## src/rtl/matrix_stream_loader_if.sv

```systemverilog
// rtl/matrix_stream_loader_if.sv - element stream, register-file write port and core control bundle
// master is the loader's view; slave is the feeder/core side.
interface matrix_stream_loader_if #(
  parameter int WORDLEN   = 16,
  parameter int IDX_WIDTH = 2
);
  logic [WORDLEN-1:0]   in_data;
  logic                 in_valid;
  logic                 in_last;
  logic                 in_ready;
  logic                 wr_en;
  logic [IDX_WIDTH-1:0] wr_row;
  logic [IDX_WIDTH-1:0] wr_col;
  logic [WORDLEN-1:0]   wr_data;
  logic                 inv_start;
  logic                 inv_done;
  logic                 busy;
  logic                 frame_err;

  modport master (
    input  in_data, in_valid, in_last, inv_done,
    output in_ready, wr_en, wr_row, wr_col, wr_data, inv_start, busy, frame_err
  );

  modport slave (
    output in_data, in_valid, in_last, inv_done,
    input  in_ready, wr_en, wr_row, wr_col, wr_data, inv_start, busy, frame_err
  );
endinterface

```

## src/rtl/matrix_stream_loader.sv

```systemverilog
// rtl/matrix_stream_loader.sv - loads a row-major element stream into the inversion core register file
// Writes are registered one cycle behind the accept; start is issued one cycle after the final write.
module matrix_stream_loader #(
  parameter int WORDLEN        = 16,
  parameter int MATRIX_ROWS    = 3,
  parameter int MATRIX_COLUMNS = 3,
  parameter int IDX_WIDTH      = 2
) (
  input  logic                   CLK,
  input  logic                   RST,
  matrix_stream_loader_if.master bus
);
  typedef enum logic [1:0] {LOAD, FLUSH, START, WAIT} state_t;

  state_t               state_q, state_d;
  logic [IDX_WIDTH-1:0] row_q, row_d;
  logic [IDX_WIDTH-1:0] col_q, col_d;
  logic                 wr_en_q, wr_en_d;
  logic [IDX_WIDTH-1:0] wr_row_q, wr_row_d;
  logic [IDX_WIDTH-1:0] wr_col_q, wr_col_d;
  logic [WORDLEN-1:0]   wr_data_q, wr_data_d;
  logic                 inv_start_q, inv_start_d;
  logic                 frame_err_q, frame_err_d;
  logic                 accept;
  logic                 at_last;
  logic                 at_row_end;

  assign accept     = bus.in_valid && (state_q == LOAD);
  assign at_row_end = (col_q == IDX_WIDTH'(MATRIX_COLUMNS - 1));
  assign at_last    = at_row_end && (row_q == IDX_WIDTH'(MATRIX_ROWS - 1));

  always_comb begin
    state_d     = state_q;
    row_d       = row_q;
    col_d       = col_q;
    wr_en_d     = 1'b0;
    wr_row_d    = wr_row_q;
    wr_col_d    = wr_col_q;
    wr_data_d   = wr_data_q;
    inv_start_d = 1'b0;
    frame_err_d = 1'b0;
    case (state_q)
      LOAD: begin
        if (accept) begin
          wr_en_d   = 1'b1;
          wr_row_d  = row_q;
          wr_col_d  = col_q;
          wr_data_d = bus.in_data;
          if (at_last && bus.in_last) begin
            state_d = FLUSH;
            row_d   = '0;
            col_d   = '0;
          end else if (at_last || bus.in_last) begin
            // Misframed matrix: keep the write, resynchronise to [0][0].
            frame_err_d = 1'b1;
            row_d       = '0;
            col_d       = '0;
          end else if (at_row_end) begin
            col_d = '0;
            row_d = row_q + IDX_WIDTH'(1);
          end else begin
            col_d = col_q + IDX_WIDTH'(1);
          end
        end
      end
      FLUSH: begin
        state_d     = START;
        inv_start_d = 1'b1;
      end
      START: state_d = WAIT;
      WAIT: begin
        if (bus.inv_done) state_d = LOAD;
      end
      default: state_d = LOAD;
    endcase
  end

  always_ff @(posedge CLK or posedge RST) begin
    if (RST) begin
      state_q     <= LOAD;
      row_q       <= '0;
      col_q       <= '0;
      wr_en_q     <= 1'b0;
      wr_row_q    <= '0;
      wr_col_q    <= '0;
      wr_data_q   <= '0;
      inv_start_q <= 1'b0;
      frame_err_q <= 1'b0;
    end else begin
      state_q     <= state_d;
      row_q       <= row_d;
      col_q       <= col_d;
      wr_en_q     <= wr_en_d;
      wr_row_q    <= wr_row_d;
      wr_col_q    <= wr_col_d;
      wr_data_q   <= wr_data_d;
      inv_start_q <= inv_start_d;
      frame_err_q <= frame_err_d;
    end
  end

  assign bus.in_ready  = (state_q == LOAD);
  assign bus.busy      = (state_q != LOAD);
  assign bus.wr_en     = wr_en_q;
  assign bus.wr_row    = wr_row_q;
  assign bus.wr_col    = wr_col_q;
  assign bus.wr_data   = wr_data_q;
  assign bus.inv_start = inv_start_q;
  assign bus.frame_err = frame_err_q;
endmodule

```

## src/flat_wrapper.sv

```systemverilog
// flat-port wrapper written by rule: the top's interface ports become plain ports
module matrix_stream_loader_flat 
#(
  parameter int WORDLEN        = 16,
  parameter int MATRIX_ROWS    = 3,
  parameter int MATRIX_COLUMNS = 3,
  parameter int IDX_WIDTH      = 2
)
  (CLK, RST, bus_in_data, bus_in_valid, bus_in_last, bus_inv_done, bus_in_ready, bus_wr_en, bus_wr_row, bus_wr_col, bus_wr_data, bus_inv_start, bus_busy, bus_frame_err);
  matrix_stream_loader_if #(.WORDLEN(WORDLEN), .IDX_WIDTH(IDX_WIDTH)) bus_i ();
  input  logic CLK;
  input  logic RST;
  input wire logic [$bits(bus_i.in_data)-1:0] bus_in_data;
  input wire logic [$bits(bus_i.in_valid)-1:0] bus_in_valid;
  input wire logic [$bits(bus_i.in_last)-1:0] bus_in_last;
  input wire logic [$bits(bus_i.inv_done)-1:0] bus_inv_done;
  output wire logic [$bits(bus_i.in_ready)-1:0] bus_in_ready;
  output wire logic [$bits(bus_i.wr_en)-1:0] bus_wr_en;
  output wire logic [$bits(bus_i.wr_row)-1:0] bus_wr_row;
  output wire logic [$bits(bus_i.wr_col)-1:0] bus_wr_col;
  output wire logic [$bits(bus_i.wr_data)-1:0] bus_wr_data;
  output wire logic [$bits(bus_i.inv_start)-1:0] bus_inv_start;
  output wire logic [$bits(bus_i.busy)-1:0] bus_busy;
  output wire logic [$bits(bus_i.frame_err)-1:0] bus_frame_err;
  assign bus_i.in_data = bus_in_data;
  assign bus_i.in_valid = bus_in_valid;
  assign bus_i.in_last = bus_in_last;
  assign bus_i.inv_done = bus_inv_done;
  assign bus_in_ready = bus_i.in_ready;
  assign bus_wr_en = bus_i.wr_en;
  assign bus_wr_row = bus_i.wr_row;
  assign bus_wr_col = bus_i.wr_col;
  assign bus_wr_data = bus_i.wr_data;
  assign bus_inv_start = bus_i.inv_start;
  assign bus_busy = bus_i.busy;
  assign bus_frame_err = bus_i.frame_err;
  matrix_stream_loader #(.WORDLEN(WORDLEN), .MATRIX_ROWS(MATRIX_ROWS), .MATRIX_COLUMNS(MATRIX_COLUMNS), .IDX_WIDTH(IDX_WIDTH)) u_core (.CLK(CLK), .RST(RST), .bus(bus_i));
endmodule
```

## config.mk

```make
export PLATFORM = ihp-sg13g2
export DESIGN_NAME = matrix_stream_loader_flat
export DESIGN_NICKNAME = d
export VERILOG_FILES = /design/src/rtl/matrix_stream_loader_if.sv /design/src/rtl/matrix_stream_loader.sv /design/src/flat_wrapper.sv
export SDC_FILE = /design/constraint.sdc
export NUM_CORES = 1
export LEC_CHECK = 0
export BUFFER_PORTS_ARGS = -buffer_cell sg13g2_buf_1
export CAP_MARGIN = 20
export CORE_MARGIN = 22
export CORE_UTILIZATION = 52
export CTS_CLUSTER_SIZE = 4
export DETAILED_ROUTE_END_ITERATION = 8
export HOLD_SLACK_MARGIN = 0.08
export PLACE_DENSITY = 0.89
export SETUP_SLACK_MARGIN = 0.02
export SYNTH_ARGS = -nofsm -noshare
export SYNTH_HDL_FRONTEND = slang
export SYNTH_SLANG_ARGS = --single-unit
```

## constraint.sdc

```tcl
create_clock -name CLK -period 2.5 [get_ports CLK]
set_input_delay 0.25 -clock CLK [delete_from_list [all_inputs] [get_ports CLK]]
set_output_delay 0.25 -clock CLK [all_outputs]
set_load 0.01 [all_outputs]
```

### Word-level counts from Yosys, hierarchy flattened

Cells that the tools add are included.

* register bits after elaboration: 29
* bits in latches: 0
* memory bits (writable): 0
* memory bits (read-only): 0
* bits of input ports: 21
* output and inout bits: 25
* logic and storage cells: 46
* memories: 0

* add/subtract/negate cells: 2
* multipliers: 0
* divide/modulo/power cells: 0
* magnitude comparators: 0
* equal/unequal tests: 8
* shifts and indexed selects: 0
* multiplexer cells: 17
* bitwise logic cells: 0
* reduce and logical (&&, ||, !) cells: 10

Operators with widths (number)
* $mux W2: 9
* $eq A2 B2 Y1 const B: 4
* $pmux W2 S4: 1
* $mux W1: 7
* $reduce_and A3 Y1: 2
* $add A2 B1 Y2 const B: 2
* $ne A2 B1 Y1 const B: 2
* $logic_and A1 B1 Y1: 3
* $reduce_bool A3 Y1: 1
* $eq A2 B1 Y1 const B: 1
* $logic_not A2 Y1: 1
* $ne A2 B2 Y1 const B: 1
* $reduce_and A2 Y1: 1
* $reduce_bool A2 Y1: 1
* $logic_or A1 B1 Y1: 1

### Logic depth before layout (Yosys ltp)

Gate-level depths: netlist of run 1.

* depth in word-level cells: 7
* gate-level depth with buffers: 6
* mapped depth without buffers: 4

### Worst setup path after synthesis of run 1

OpenSTA, ideal clock, no wires.

* path type: register to register
* start: register u_core.state_q[0]
* end: register u_core.wr_data_q[0], in the netlist u_core.bus.wr_data[0]
* data arrival time: 0.701 ns
* setup slack: 1.681 ns
* stages on the path, launching flop included: 6
* buffers on the path: 2
* path through: dfrbpq_1 -> nor2_2 -> nand2_2 -> buf_4 -> buf_8 -> mux2_1

* longest elaborated chain between the ends: 3

Ends and longest elaborated chain
* from (decl): line matrix_stream_loader.sv:15 `state_t state_q, state_d;`
* from (signal assigned): line matrix_stream_loader.sv:90 `state_q <= state_d;`
* $logic_not A2 Y1 (*)
* named net bus_in_ready: line flat_wrapper.sv:17 `output wire logic [$bits(bus_i.in_ready)-1:0] bus_in_ready;`
* $logic_and A1 B1 Y1: line matrix_stream_loader.sv:28 `assign accept = bus.in_valid && (state_q == LOAD);`
* $reduce_and A2 Y1 (no source line) (*)
* to (signal assigned): line matrix_stream_loader.sv:96 `wr_data_q <= wr_data_d;`
* to (decl): line matrix_stream_loader.sv:21 `logic [WORDLEN-1:0] wr_data_q, wr_data_d;`

Mark *: on every way through the listed nets, which the timed path passes. The rest lies on a longest branch.
A chain may end at the register's enable or synchronous reset.

### Final worst setup path of run 1

* start: register u_core.state_q[0]
* end: register u_core.wr_data_q[8], in the netlist u_core.bus.wr_data[8]

* longest elaborated chain between the ends: 3

Ends and longest elaborated chain (line)
* $logic_not A2 Y1 (*): matrix_stream_loader.sv:28, matrix_stream_loader.sv:42
* $logic_and A1 B1 Y1: matrix_stream_loader.sv:28
* $reduce_and A2 Y1 (no source line) (*)

Every way passes the cells marked *; elsewhere a longest branch is shown, timed or not.

==> results of run 1 <==
## area by class of cell
class | instances | area (um2) | area share
Clock inverter | 3 | 16.33 | 0.006461
Sequential cell | 29 | 1421 | 0.5621
Timing Repair Buffer | 53 | 384.7 | 0.1522
Inverter | 6 | 32.66 | 0.01292
Multi-Input combinational cell | 45 | 591.5 | 0.2340
Clock buffer | 9 | 81.65 | 0.03230
## routing by layer
| metal | wire length, um | up-vias |
|---|---|---|
| Metal1 | - | 429 |
| Metal2 | 2324 | 355 |
| Metal3 | 1552 | 13 |
| Metal4 | 58 | 0 |
| Metal5 | 0 | - |
## through the flow
step                      setup slack (ns)  utilization  instance area (um2)  hold slack, ns
after global routing                 1.320       0.6596                 2527          0.1883
after detailed placement             1.236       0.6340                 2429          0.2771
after CTS                            1.412       0.6596                 2527          0.2058
after floorplan                      1.542            -                 2097          0.2632
after global placement               1.295       0.6340                 2429          0.2707
final                                1.418       0.6596                 2527          0.2132
## worst max-delay path: stages (launching register included)
cell      delay, ns
dfrbpq_1       0.22
nor2_2         0.14
nand2_2        0.11
buf_1          0.15
buf_1          0.18
mux2_1         0.17
## report_power, final
part           internal [mW]  switching [mW]  total, mW
logic                  0.169           0.159      0.328
clock network         0.0739          0.0992      0.173
registers              0.894          0.0707      0.965
## registers in the layout (all words and copies together) (netlist names)
| name | flops |
|---|---|
| u_core.col_q | 2 |
| u_core.state_q | 2 |
| u_core.bus.inv_start | 1 |
| u_core.bus.wr_col | 2 |
| u_core.bus.wr_data | 16 |
| u_core.bus.wr_row | 2 |
| u_core.bus.wr_en | 1 |
| u_core.row_q | 2 |
| u_core.bus.frame_err | 1 |
## cell usage in the layout (no fill, tap or decap)
| cell type | Yosys | final |
|---|---|---|
| a21o_1 | 2 | 2 |
| buf_1 | 0 | 53 |
| buf_2 | 0 | 9 |
| dfrbpq_1 | 29 | 29 |
| inv_1 | 6 | 9 |
| mux2_1 | 18 | 18 |
| nand2_1 | 2 | 2 |
| nand2_2 | 1 | 1 |
| nand3_1 | 2 | 2 |
| nand3b_1 | 1 | 1 |
| nand4_1 | 1 | 1 |
| nor2_1 | 3 | 3 |
| nor2_2 | 1 | 1 |
| nor2b_1 | 3 | 3 |
| nor4_1 | 1 | 1 |
| o21ai_1 | 8 | 8 |
| or4_1 | 1 | 1 |
| xor2_1 | 1 | 1 |
## logic make-up (layout without fill, tap and decap cells)
family,count (synthesis),in the layout,share of synthesized area
AO/OA/AOI/OAI,10,10,0.04671
XOR/XNOR,1,1,0.006920
buffers and inverters,9,71,0.04066
flip-flops,29,29,0.6773
multiplexers,18,18,0.1557
AND/OR/NAND/NOR,16,16,0.07266
## worst min-delay path by stage
| stage | start | end | depth (start not counted) |
|---|---|---|---|
| after floorplan | u_core.state_q[1] | u_core.bus.inv_start | 1 |
| after CTS | bus_in_data[12] | u_core.bus.wr_data[12] | 2 |
| after global routing | bus_in_data[12] | u_core.bus.wr_data[12] | 2 |
| after detailed placement | u_core.bus.wr_row[0] | u_core.bus.wr_row[0] | 2 |
| final | bus_in_data[11] | u_core.bus.wr_data[11] | 2 |
| after global placement | u_core.bus.wr_row[0] | u_core.bus.wr_row[0] | 2 |
==> summary.txt, run 1 <==
CTS
  – CTS resizes: 0
  – CTS tree: built
  – Clock Tree Buf Depth: 2
  – Clock-pin transition on the worst setup and hold timing paths: 0.05 ns
  – Total CTS buffers: 9
  – Root Driver: buf_2
  – Worst-Skew Late Latency: ~0.22 ns
  – CTS sink cnt: 29
  – Htree depth: 3
  – Hold buffer count at CTS: 0
  – Setup bufs post-CTS: 0

Finish
  – Area growth from synthesis to layout: 20.50%
  – Fill cell count: 182
  – Fin nets: 165
  – ANT cells: 0
  – Non-Filler Instances: 145
  – Share of cells above drive strength 1: 0.07586

GRT
  – Grt ovf: 0
  – GR Util Metal4: 0.001313
  – Initial antenna violation count: 0
  – Grt Metal3 use: 0.07020
  – Global-route wire length before repair: 5.947 mm
  – Grt peak-use layer: Metal2
  – Metal2 GRT Util: 0.1405
  – GRT Total Usage: 0.05057
  – Vias in the first global route: 856
  – Pin count of the biggest net entering global routing: 9

Detailed routing
  – WL final: roughly 3.9 mm
  – Remaining antenna violation count after routing: 0
  – Pre-antenna DRT Iters: 3
  – Total vias in the final route: 797
  – Initial DRC Count: 20
  – WL/cell: between 20 and 30 um
  – Drt via density: 5.497
  – DRC errors left: 0

Synth
  – Syn_nets: 104
  – Post-synth top area share: 0.6773
  – Post-Syn Instances: 83
  – Area contributors post-synth: dfrbpq_1 (68%), mux2_1 (16%), o21ai_1 (3.5%), inv_1 (1.6%), buf_4 (1.4%)
  – Yosys top cell by area: dfrbpq_1
  – Most common cell in the synthesized netlist: dfrbpq_1
  – Post-synthesis cell area: approximately 2100 um2
  – Synth unique cells: 18
  – Commonest cells in the netlist: dfrbpq_1 (29), mux2_1 (18), o21ai_1 (8)
  – Register area share after synthesis: 0.6773
  – Yosys reg bits: 29
  – Syn Area/Cell: 25.27 um2
  – Yosys warning count: 1
  – Synth Flop Type: dfrbpq_1

Pwr
  – Pleak: 96.43 nW
  – Power Total: 1.466 mW
  – Max VDD drop: 0.002035 V
  – Pwr dens: 580.1 nW/um2

STA
  – Max-slew headroom: 0.9161
  – Minimum clock period: 1.082 ns
  – Worst-Margin Slew: 0.2103 ns
  – Setup TNS: 0 ns
  – Final setup vio count: 0
  – F_max: between 0.9 and 1 GHz
  – Period utilization: 0.4327
  – Max-fanout violation count: 0
  – RSZ-0062 raised after global routing: false
  – Clk_skew: roughly 0.0044 ns
  – Pins Over Slew Limit: 0
  – Final hold vios: 0

Floorplan
  – Die width: 107.5 um
  – Initial Util: 0.5473
  – Core ar.: 3832 um2
  – Site Rows: 16
  – Die area: 11560 um2
  – Die Ht: 107.5 um
  – Tap Count: 0
  – I/O pin cnt: 46

Worst setup path
  – Flop-to-flop setup slack: 1.42 ns
  – FF-to-FF Start: u_core.state_q[0]
  – Startpoint class of the critical path: flop
  – Critical Path AT: 1.18 ns
  – FF-to-FF End: u_core.bus.wr_data[8]
  – Reg2reg path depth: 5
  – CP endpoint kind: flop
  – Path type of the worst setup path: flop to flop
  – CP endpoint: u_core.bus.wr_data[8]
  – Crit path launch: u_core.state_q[0]
  – CP Data Required Time: 2.60 ns
  – Max FO, Critical Path: 7

Place
  – Routability cong.: 0.5190
  – # port buffers: 45
  – Cell total after placement: 133
  – Post-DP HPWL: 3.328 mm

Run
  – Max-capacitance violation count: 0

Status
  – Status: complete, no violations

Min path
  – Hold Path Class: input pin to flop
No activity file was read; power rests on OpenSTA's default activity.
==> inputs of run 2 (changes only) <==
--- a/config.mk
+++ b/config.mk
@@ -8,11 +8,11 @@
 export BUFFER_PORTS_ARGS = -buffer_cell sg13g2_buf_1
 export CAP_MARGIN = 20
 export CORE_MARGIN = 22
-export CORE_UTILIZATION = 52
+export CORE_UTILIZATION = 49
 export CTS_CLUSTER_SIZE = 4
 export DETAILED_ROUTE_END_ITERATION = 8
 export HOLD_SLACK_MARGIN = 0.08
-export PLACE_DENSITY = 0.89
+export PLACE_DENSITY = 0.84
 export SETUP_SLACK_MARGIN = 0.02
 export SYNTH_ARGS = -nofsm -noshare
 export SYNTH_HDL_FRONTEND = slang
==> constraint.sdc (replaced) <==
create_clock -name CLK -period 1.1 [get_ports CLK]
set_input_delay 0.11 -clock CLK [delete_from_list [all_inputs] [get_ports CLK]]
set_output_delay 0.11 -clock CLK [all_outputs]
set_load 0.01 [all_outputs]
==> run 2 against run 1 <==
  * Sequential cell count stayed put
  * Core utilization increased by 1.1 points
  * Total power rose by 130%
  * Cell count grew 12%
  * Combinational power increased by 150%
  * Clock power increased by 130%
  * Via count rose by 8.0%
  * Maximum frequency is 7.0% higher
  * Register-to-register slack lost 1.3 ns
  * Sequential power up 130%
  * Clock-buffer cell count is the same
  * Critical path type unchanged
==> summary.txt, run 2 (synthesis results as in run 1) <==
Floorplan
  – Die area: 11970 um2 (+3.6%)
  – Die width: 109.4 um (+1.8%)
  – Tap Count: 0 (unchanged)
  – Die Ht: 109.4 um (+1.8%)
  – I/O pin cnt: 46 (unchanged)
  – Initial Util: 0.5000 (-0.04735)
  – Core ar.: 4195 um2 (+9.5%)
  – Site Rows: 17 (+1)

STA
  – Minimum clock period: 1.011 ns (-0.07071 ns)
  – Setup TNS: 0 ns (unchanged)
  – F_max: 0.9890 GHz (+7.0%)
  – Final setup vio count: 0 (unchanged)
  – Period utilization: 0.9192 (+0.4864)
  – Max-slew headroom: 0.9217 (+0.005615)
  – Pins Over Slew Limit: 0 (unchanged)
  – Clk_skew: 0.005917 ns (+0.001487 ns)
  – Final hold vios: 0 (unchanged)
  – Max-fanout violation count: 0 (unchanged)
  – Worst-Margin Slew: 0.1963 ns (-0.01408 ns)

GRT
  – Grt ovf: 0 (unchanged)
  – Pin count of the biggest net entering global routing: 9 (unchanged)
  – Initial antenna violation count: 0 (unchanged)
  – Vias in the first global route: 886 (+3.5%)
  – Metal2 GRT Util: 0.1341 (-0.006399)
  – Grt peak-use layer: Metal2
  – Grt Metal3 use: 0.07436 (+0.004162)
  – GR Util Metal4: 0 (-0.001313)
  – Global-route wire length before repair: 6.350 mm (+6.8%)
  – GRT Total Usage: 0.05013 (-0.0004335)

Detailed routing
  – WL/cell: 25.53 um (-5.9%)
  – DRC errors left: 0 (unchanged)
  – Total vias in the final route: 861 (+8.0%)
  – Pre-antenna DRT Iters: 4 (+1)
  – Drt via density: 5.282 (-3.9%)
  – WL final: 4.162 mm (+5.8%)
  – Remaining antenna violation count after routing: 0 (unchanged)
  – Initial DRC Count: 41 (+110%)

Worst setup path
  – Max FO, Critical Path: 8 (+1)
  – Worst-path cell chain: nor2_2 > nand2_2 > buf_1 > buf_2 > mux2_1
  – Crit path buffers/inverters: 2 (unchanged)
  – Crit path max-delay family: buffers and inverters
  – CP Data Required Time: 1.20 ns (-1.40 ns)
  – Crit-path slowest cell: dfrbpq_1
  – Crit path largest cell delay: 0.22 ns (about the same)
  – Startpoint class of the critical path: flop
  – FF-to-FF Start: u_core.state_q[0]
  – Flop-to-flop setup slack: 0.09 ns (-1.33 ns)
  – CP endpoint kind: flop
  – Critical Path AT: 1.11 ns (-0.07 ns)
  – Reg2reg path depth: 5 (unchanged)
  – Path type of the worst setup path: flop to flop
  – FF-to-FF End: u_core.bus.wr_data[8]

Finish
  – Fin nets: 183 (+11%)
  – Area growth from synthesis to layout: 34.08%
  – ANT cells: 0 (unchanged)
  – Max reg flops: 16 (unchanged)
  – Share of cells above drive strength 1: 0.09202 (+0.01616)
  – Highest-count cells in the layout ignoring fill and taps: buf_1 (53), dfrbpq_1 (29), mux2_1 (18)
  – Fill cell count: 182 (unchanged)
  – Most common cell after layout, fill and taps aside: buf_1
  – Final Cell Area: 2812 um2 (+11%)

Min path
  – Hold path start: bus_in_data[4]
  – Hold Path Class: input pin to flop
  – End point of the worst hold path: u_core.bus.wr_data[4]
  – Hold Path Stages: 2 (unchanged)

Pwr
  – Pleak: 108.9 nW (+13%)
  – Pwr dens: 1203 nW/um2 (+110%)
  – Max VDD drop: 0.006151 V (+200%)
  – Power Total: 3.383 mW (+130%)

CTS
  – Clock Tree Buf Depth: 2 (unchanged)
  – CTS tree: built
  – Root Driver: buf_2
  – Htree depth: 3 (unchanged)
  – CTS resizes: 0 (unchanged)
  – Clock-pin transition on the worst setup and hold timing paths: 0.05 ns (about the same)
  – Total CTS buffers: 9 (unchanged)
  – Worst-Skew Late Latency: 0.22 ns (about the same)
  – CTS sink cnt: 29 (unchanged)

Run
  – Max-capacitance violation count: 0 (unchanged)

Place
  – Post-DP HPWL: 3.375 mm (+1.4%)
  – Routability cong.: 0.5615 (+8.2%)
  – Placed cell areas: 2464 um2 (+1.4%)
  – # port buffers: 45 (unchanged)

Status
  – Status: complete, no violations
-- run 2: cell type report --
type	instances	area, um2	area share
Clock buffer	9	81.65	0.02903
Multi-Input combinational cell	45	591.5	0.2103
Timing Repair Buffer	71	669.5	0.2381
Inverter	6	32.66	0.01161
Sequential cell	29	1421	0.5052
Clock inverter	3	16.33	0.005806
-- run 2: how the worst max path moves through the flow --
stage          depth (start not counted)                endpoint         startpoint  slack (ns)
6_report                               5   u_core.bus.wr_data[8]  u_core.state_q[0]        0.09
5_1_grt                                5   u_core.bus.wr_data[8]  u_core.state_q[0]     -0.0002
4_1_cts                                5         u_core.col_q[1]  u_core.state_q[0]         0.1
3_5_place_dp                           5         u_core.col_q[1]  u_core.state_q[0]        0.12
3_3_place_gp                           4  u_core.bus.wr_data[11]  u_core.state_q[0]        0.20
2_1_floorplan                          1    u_core.bus.frame_err                RST        0.28
-- run 2: power by group --
group	internal [mW]	switching [mW]	total (mW)
Sequential	2.03	0.156	2.19
Combinational	0.424	0.379	0.804
Clock	0.168	0.223	0.391
Total	2.62	0.758	3.38
-- run 2: what timing repair did --
item,in CTS,in global routing
endpoints found under the hold margin,7,7
hold buffers,7,7
setup buffers,0,3
endpoints found under the setup margin,0,1
-- run 2: through the flow --
stage	utilization	setup WS (ns)	cells	hold slack [ns]
global placement	0.5874	0.2012	134	0.2690
finish	0.6704	0.08892	163	0.09982
CTS	0.6380	0.09917	153	0.08181
floorplan	-	0.2808	83	0.2226
global route	0.6704	-0.0001528	163	0.08227
detailed placement	0.5874	0.1209	134	0.2889
-- run 2: per-layer routing --
layer / up-vias / share of wire / routed length [um]
Metal4: 0 / 0.018 / 74
Metal3: 15 / 0.42 / 1729
Metal2: 379 / 0.57 / 2359
Metal1: 467 / - / -
Metal5: - / 0 / 0
==> inputs of run 3 (changes only) <==
--- a/config.mk
+++ b/config.mk
@@ -8,11 +8,12 @@
 export BUFFER_PORTS_ARGS = -buffer_cell sg13g2_buf_1
 export CAP_MARGIN = 20
 export CORE_MARGIN = 22
-export CORE_UTILIZATION = 49
+export CORE_UTILIZATION = 50
+export CTS_BUF_LIST = sg13g2_buf_2 sg13g2_buf_4 sg13g2_buf_8
 export CTS_CLUSTER_SIZE = 4
 export DETAILED_ROUTE_END_ITERATION = 8
 export HOLD_SLACK_MARGIN = 0.08
-export PLACE_DENSITY = 0.84
+export PLACE_DENSITY = 0.86
 export SETUP_SLACK_MARGIN = 0.02
 export SYNTH_ARGS = -nofsm -noshare
 export SYNTH_HDL_FRONTEND = slang
==> constraint.sdc (replaced) <==
create_clock -name CLK -period 1.1 [get_ports CLK]
set_input_delay 0.11 -clock CLK [delete_from_list [all_inputs] [get_ports CLK]]
set_output_delay 0.11 -clock CLK [all_outputs]
set_load 0.1 [all_outputs]
==> run 3 against run 2 <==
  * Critical path depth down 2
  * Die area down 1.2%
  * Clock-buffer cell count up 3
  * Core utilization up 5.2 points
  * Global-route usage up 0.14 points
  * Non-clock buffer count down 3
  * Hold slack better by 0.012 ns
  * Combinational power rose to 2.5 times the previous value
==> summary.txt, run 3 (synthesis results as in run 1) <==
Worst setup path
  – Startpoint class of the critical path: flop
  – Critical Path AT: 0.88 ns (-0.23 ns)
  – Crit path launch: u_core.state_q[1]
  – Max FO, Critical Path: 5 (-3)
  – Worst-path cell chain: nor2_2 > inv_2 > buf_1
  – Crit path largest cell delay: 0.29 ns (+0.07 ns)
  – CP Data Required Time: 0.99 ns (-0.21 ns)
  – Crit-path slowest cell: buf_1
  – Path type of the worst setup path: flop to output port
  – CP endpoint kind: output port
  – FF-to-FF End: u_core.bus.wr_data[15]
  – CP endpoint: bus_busy
  – Flop-to-flop setup slack: 0.12 ns (+0.03 ns)
  – FF-to-FF Start: u_core.state_q[1]
  – Reg2reg path depth: 4 (-1)

Status
  – Status: complete, no violations

Finish
  – Fin nets: 180 (-1.6%)
  – Highest-count cells in the layout ignoring fill and taps: buf_1 (51), dfrbpq_1 (27), mux2_1 (18)
  – Multi-input gate area: 591.5 um2 (unchanged)
  – FF/Latch Area: 1424 um2 (+0.25%)
  – Final Cell Area: 2809 um2 (-0.13%)
  – ANT cells: 0 (unchanged)
  – Most common cell after layout, fill and taps aside: buf_1
  – Max reg flops: 16 (unchanged)
  – Non-Filler Instances: 163 (unchanged)
  – Area growth from synthesis to layout: 33.91%
  – Finished Core Util: 0.7220 (+0.05160)
  – Fill cell count: 162 (-11%)
  – Share of cells above drive strength 1: 0.1166 (+0.02454)

Place
  – Routability cong.: 0.5271 (-6.1%)
  – Placed cell areas: 2439 um2 (-1.0%)
  – Cell total after placement: 133 (-0.75%)
  – Post-DP HPWL: 3.214 mm (-4.8%)
  – # port buffers: 45 (unchanged)

CTS
  – Clock Tree Buf Depth: 2 (unchanged)
  – Clock-pin transition on the worst setup and hold timing paths: 0.05 ns (about the same)
  – Htree depth: 3 (unchanged)
  – Hold buffer count at CTS: 7 (unchanged)
  – CTS sink cnt: 29 (unchanged)
  – Total CTS buffers: 9 (unchanged)
  – Root Driver: buf_2
  – CTS resizes: 0 (unchanged)
  – CTS tree: built
  – Setup bufs post-CTS: 0 (unchanged)
  – Worst-Skew Late Latency: 0.22 ns (about the same)

STA
  – Max-fanout violation count: 0 (unchanged)
  – Period utilization: 0.8959 (-0.02325)
  – Hold WS: 0.1114 ns (+0.01156 ns)
  – Final setup vio count: 0 (unchanged)
  – Max-slew headroom: 0.8244 (-0.09729)
  – F_max: 1.015 GHz (+2.6%)
  – Minimum clock period: 0.9855 ns (-0.02558 ns)
  – Worst-Margin Slew: 0.4402 ns (+0.2439 ns)
  – RSZ-0062 raised after global routing: false
  – Final hold vios: 0 (unchanged)
  – Pins Over Slew Limit: 0 (unchanged)
  – Clk_skew: 0.009126 ns (+0.003209 ns)

Floorplan
  – Die area: 11830 um2 (-1.2%)
  – Site Rows: 16 (-1)
  – Tap Count: 0 (unchanged)
  – I/O pin cnt: 46 (unchanged)
  – Die Ht: 108.8 um (-0.60%)
  – Core ar.: 3890 um2 (-7.3%)
  – Initial Util: 0.5392 (+0.03918)
  – Die width: 108.8 um (-0.60%)

Run
  – Max-capacitance violation count: 0 (unchanged)

Detailed routing
  – Remaining antenna violation count after routing: 0 (unchanged)
  – Drt via density: 5.491 (+3.9%)
  – Total vias in the final route: 895 (+3.9%)
  – DRC errors left: 0 (unchanged)
  – WL/cell: 27.41 um (+7.4%)
  – Pre-antenna DRT Iters: 4 (unchanged)
  – WL final: 4.468 mm (+7.4%)
  – Initial DRC Count: 115 (+180%)

GRT
  – Grt ovf: 0 (unchanged)
  – Initial antenna violation count: 0 (unchanged)
  – GRT Total Usage: 0.05148 (+0.001351)
  – Global-route wire length before repair: 6.444 mm (+1.5%)
  – Vias in the first global route: 891 (+0.56%)
  – Pin count of the biggest net entering global routing: 9 (unchanged)

Pwr
  – Max VDD drop: 0.02083 V (+240%)
  – Pleak: 89.85 nW (-18%)
  – Pwr dens: 1674 nW/um2 (+39%)

Min path
  – Hold path start: bus_in_data[13]
  – Hold Path Class: input pin to flop
-- run 3: changes by cell type in the layout (fill, tap and decap cells not counted), sizes merged --
cell / previous run / this run
dlygate4sd3: 14 / 15
buf: 66 / 65
-- run 3: critical path, delay by kind of cell (launching register included) --
kind	cells	cell delay, ns
flip-flops	1	0.21
AND/OR/NAND/NOR	1	0.13
buffers and inverters	2	0.33
-- run 3: per-layer routing --
metal | GRT usage | vias up | wire length, um
Metal2 | 0.1522 | 414 | 2782
Metal1 | - | 463 | -
Metal3 | 0.06535 | 18 | 1600
Metal5 | 0 | - | 0
Metal4 | 0 | 0 | 86
-- run 3: report_power, final --
| part | switching (mW) | internal [mW] |
|---|---|---|
| registers | 0.165 | 2.04 |
| logic | 1.61 | 0.419 |
| clock network | 0.252 | 0.221 |
-- run 3: final cells by class --
| class | instances | area share |
|---|---|---|
| sequential | 29 | 0.5071 |
| timing repair buffer | 68 | 0.2255 |
| multi-input combinational | 45 | 0.2106 |
| clock buffer | 12 | 0.03876 |
| inverter | 6 | 0.01227 |
| clock inverter | 3 | 0.005814 |
-- run 3: per-stage QoR --
stage | setup slack, ns | TNS (ns) | total power, mW
2_1_floorplan | -0.04829 | -0.2887 | 3.913
3_3_place_gp | 0.2114 | 0 | 4.177
3_5_place_dp | 0.1568 | 0 | 4.218
4_1_cts | 0.1087 | 0 | 4.694
5_1_grt | 0.04412 | 0 | 4.874
6_report | 0.1145 | 0 | 4.701
-- run 3: worst min path at each step --
stage | end | slack (ns) | cells past startpoint
6_report | u_core.bus.wr_data[13] | 0.11 | 2
5_1_grt | u_core.bus.wr_data[13] | 0.08 | 2
4_1_cts | u_core.bus.wr_data[3] | 0.08 | 2
3_5_place_dp | u_core.bus.inv_start | 0.26 | 1
3_3_place_gp | u_core.bus.inv_start | 0.26 | 1
2_1_floorplan | u_core.state_q[0] | 0.22 | 2
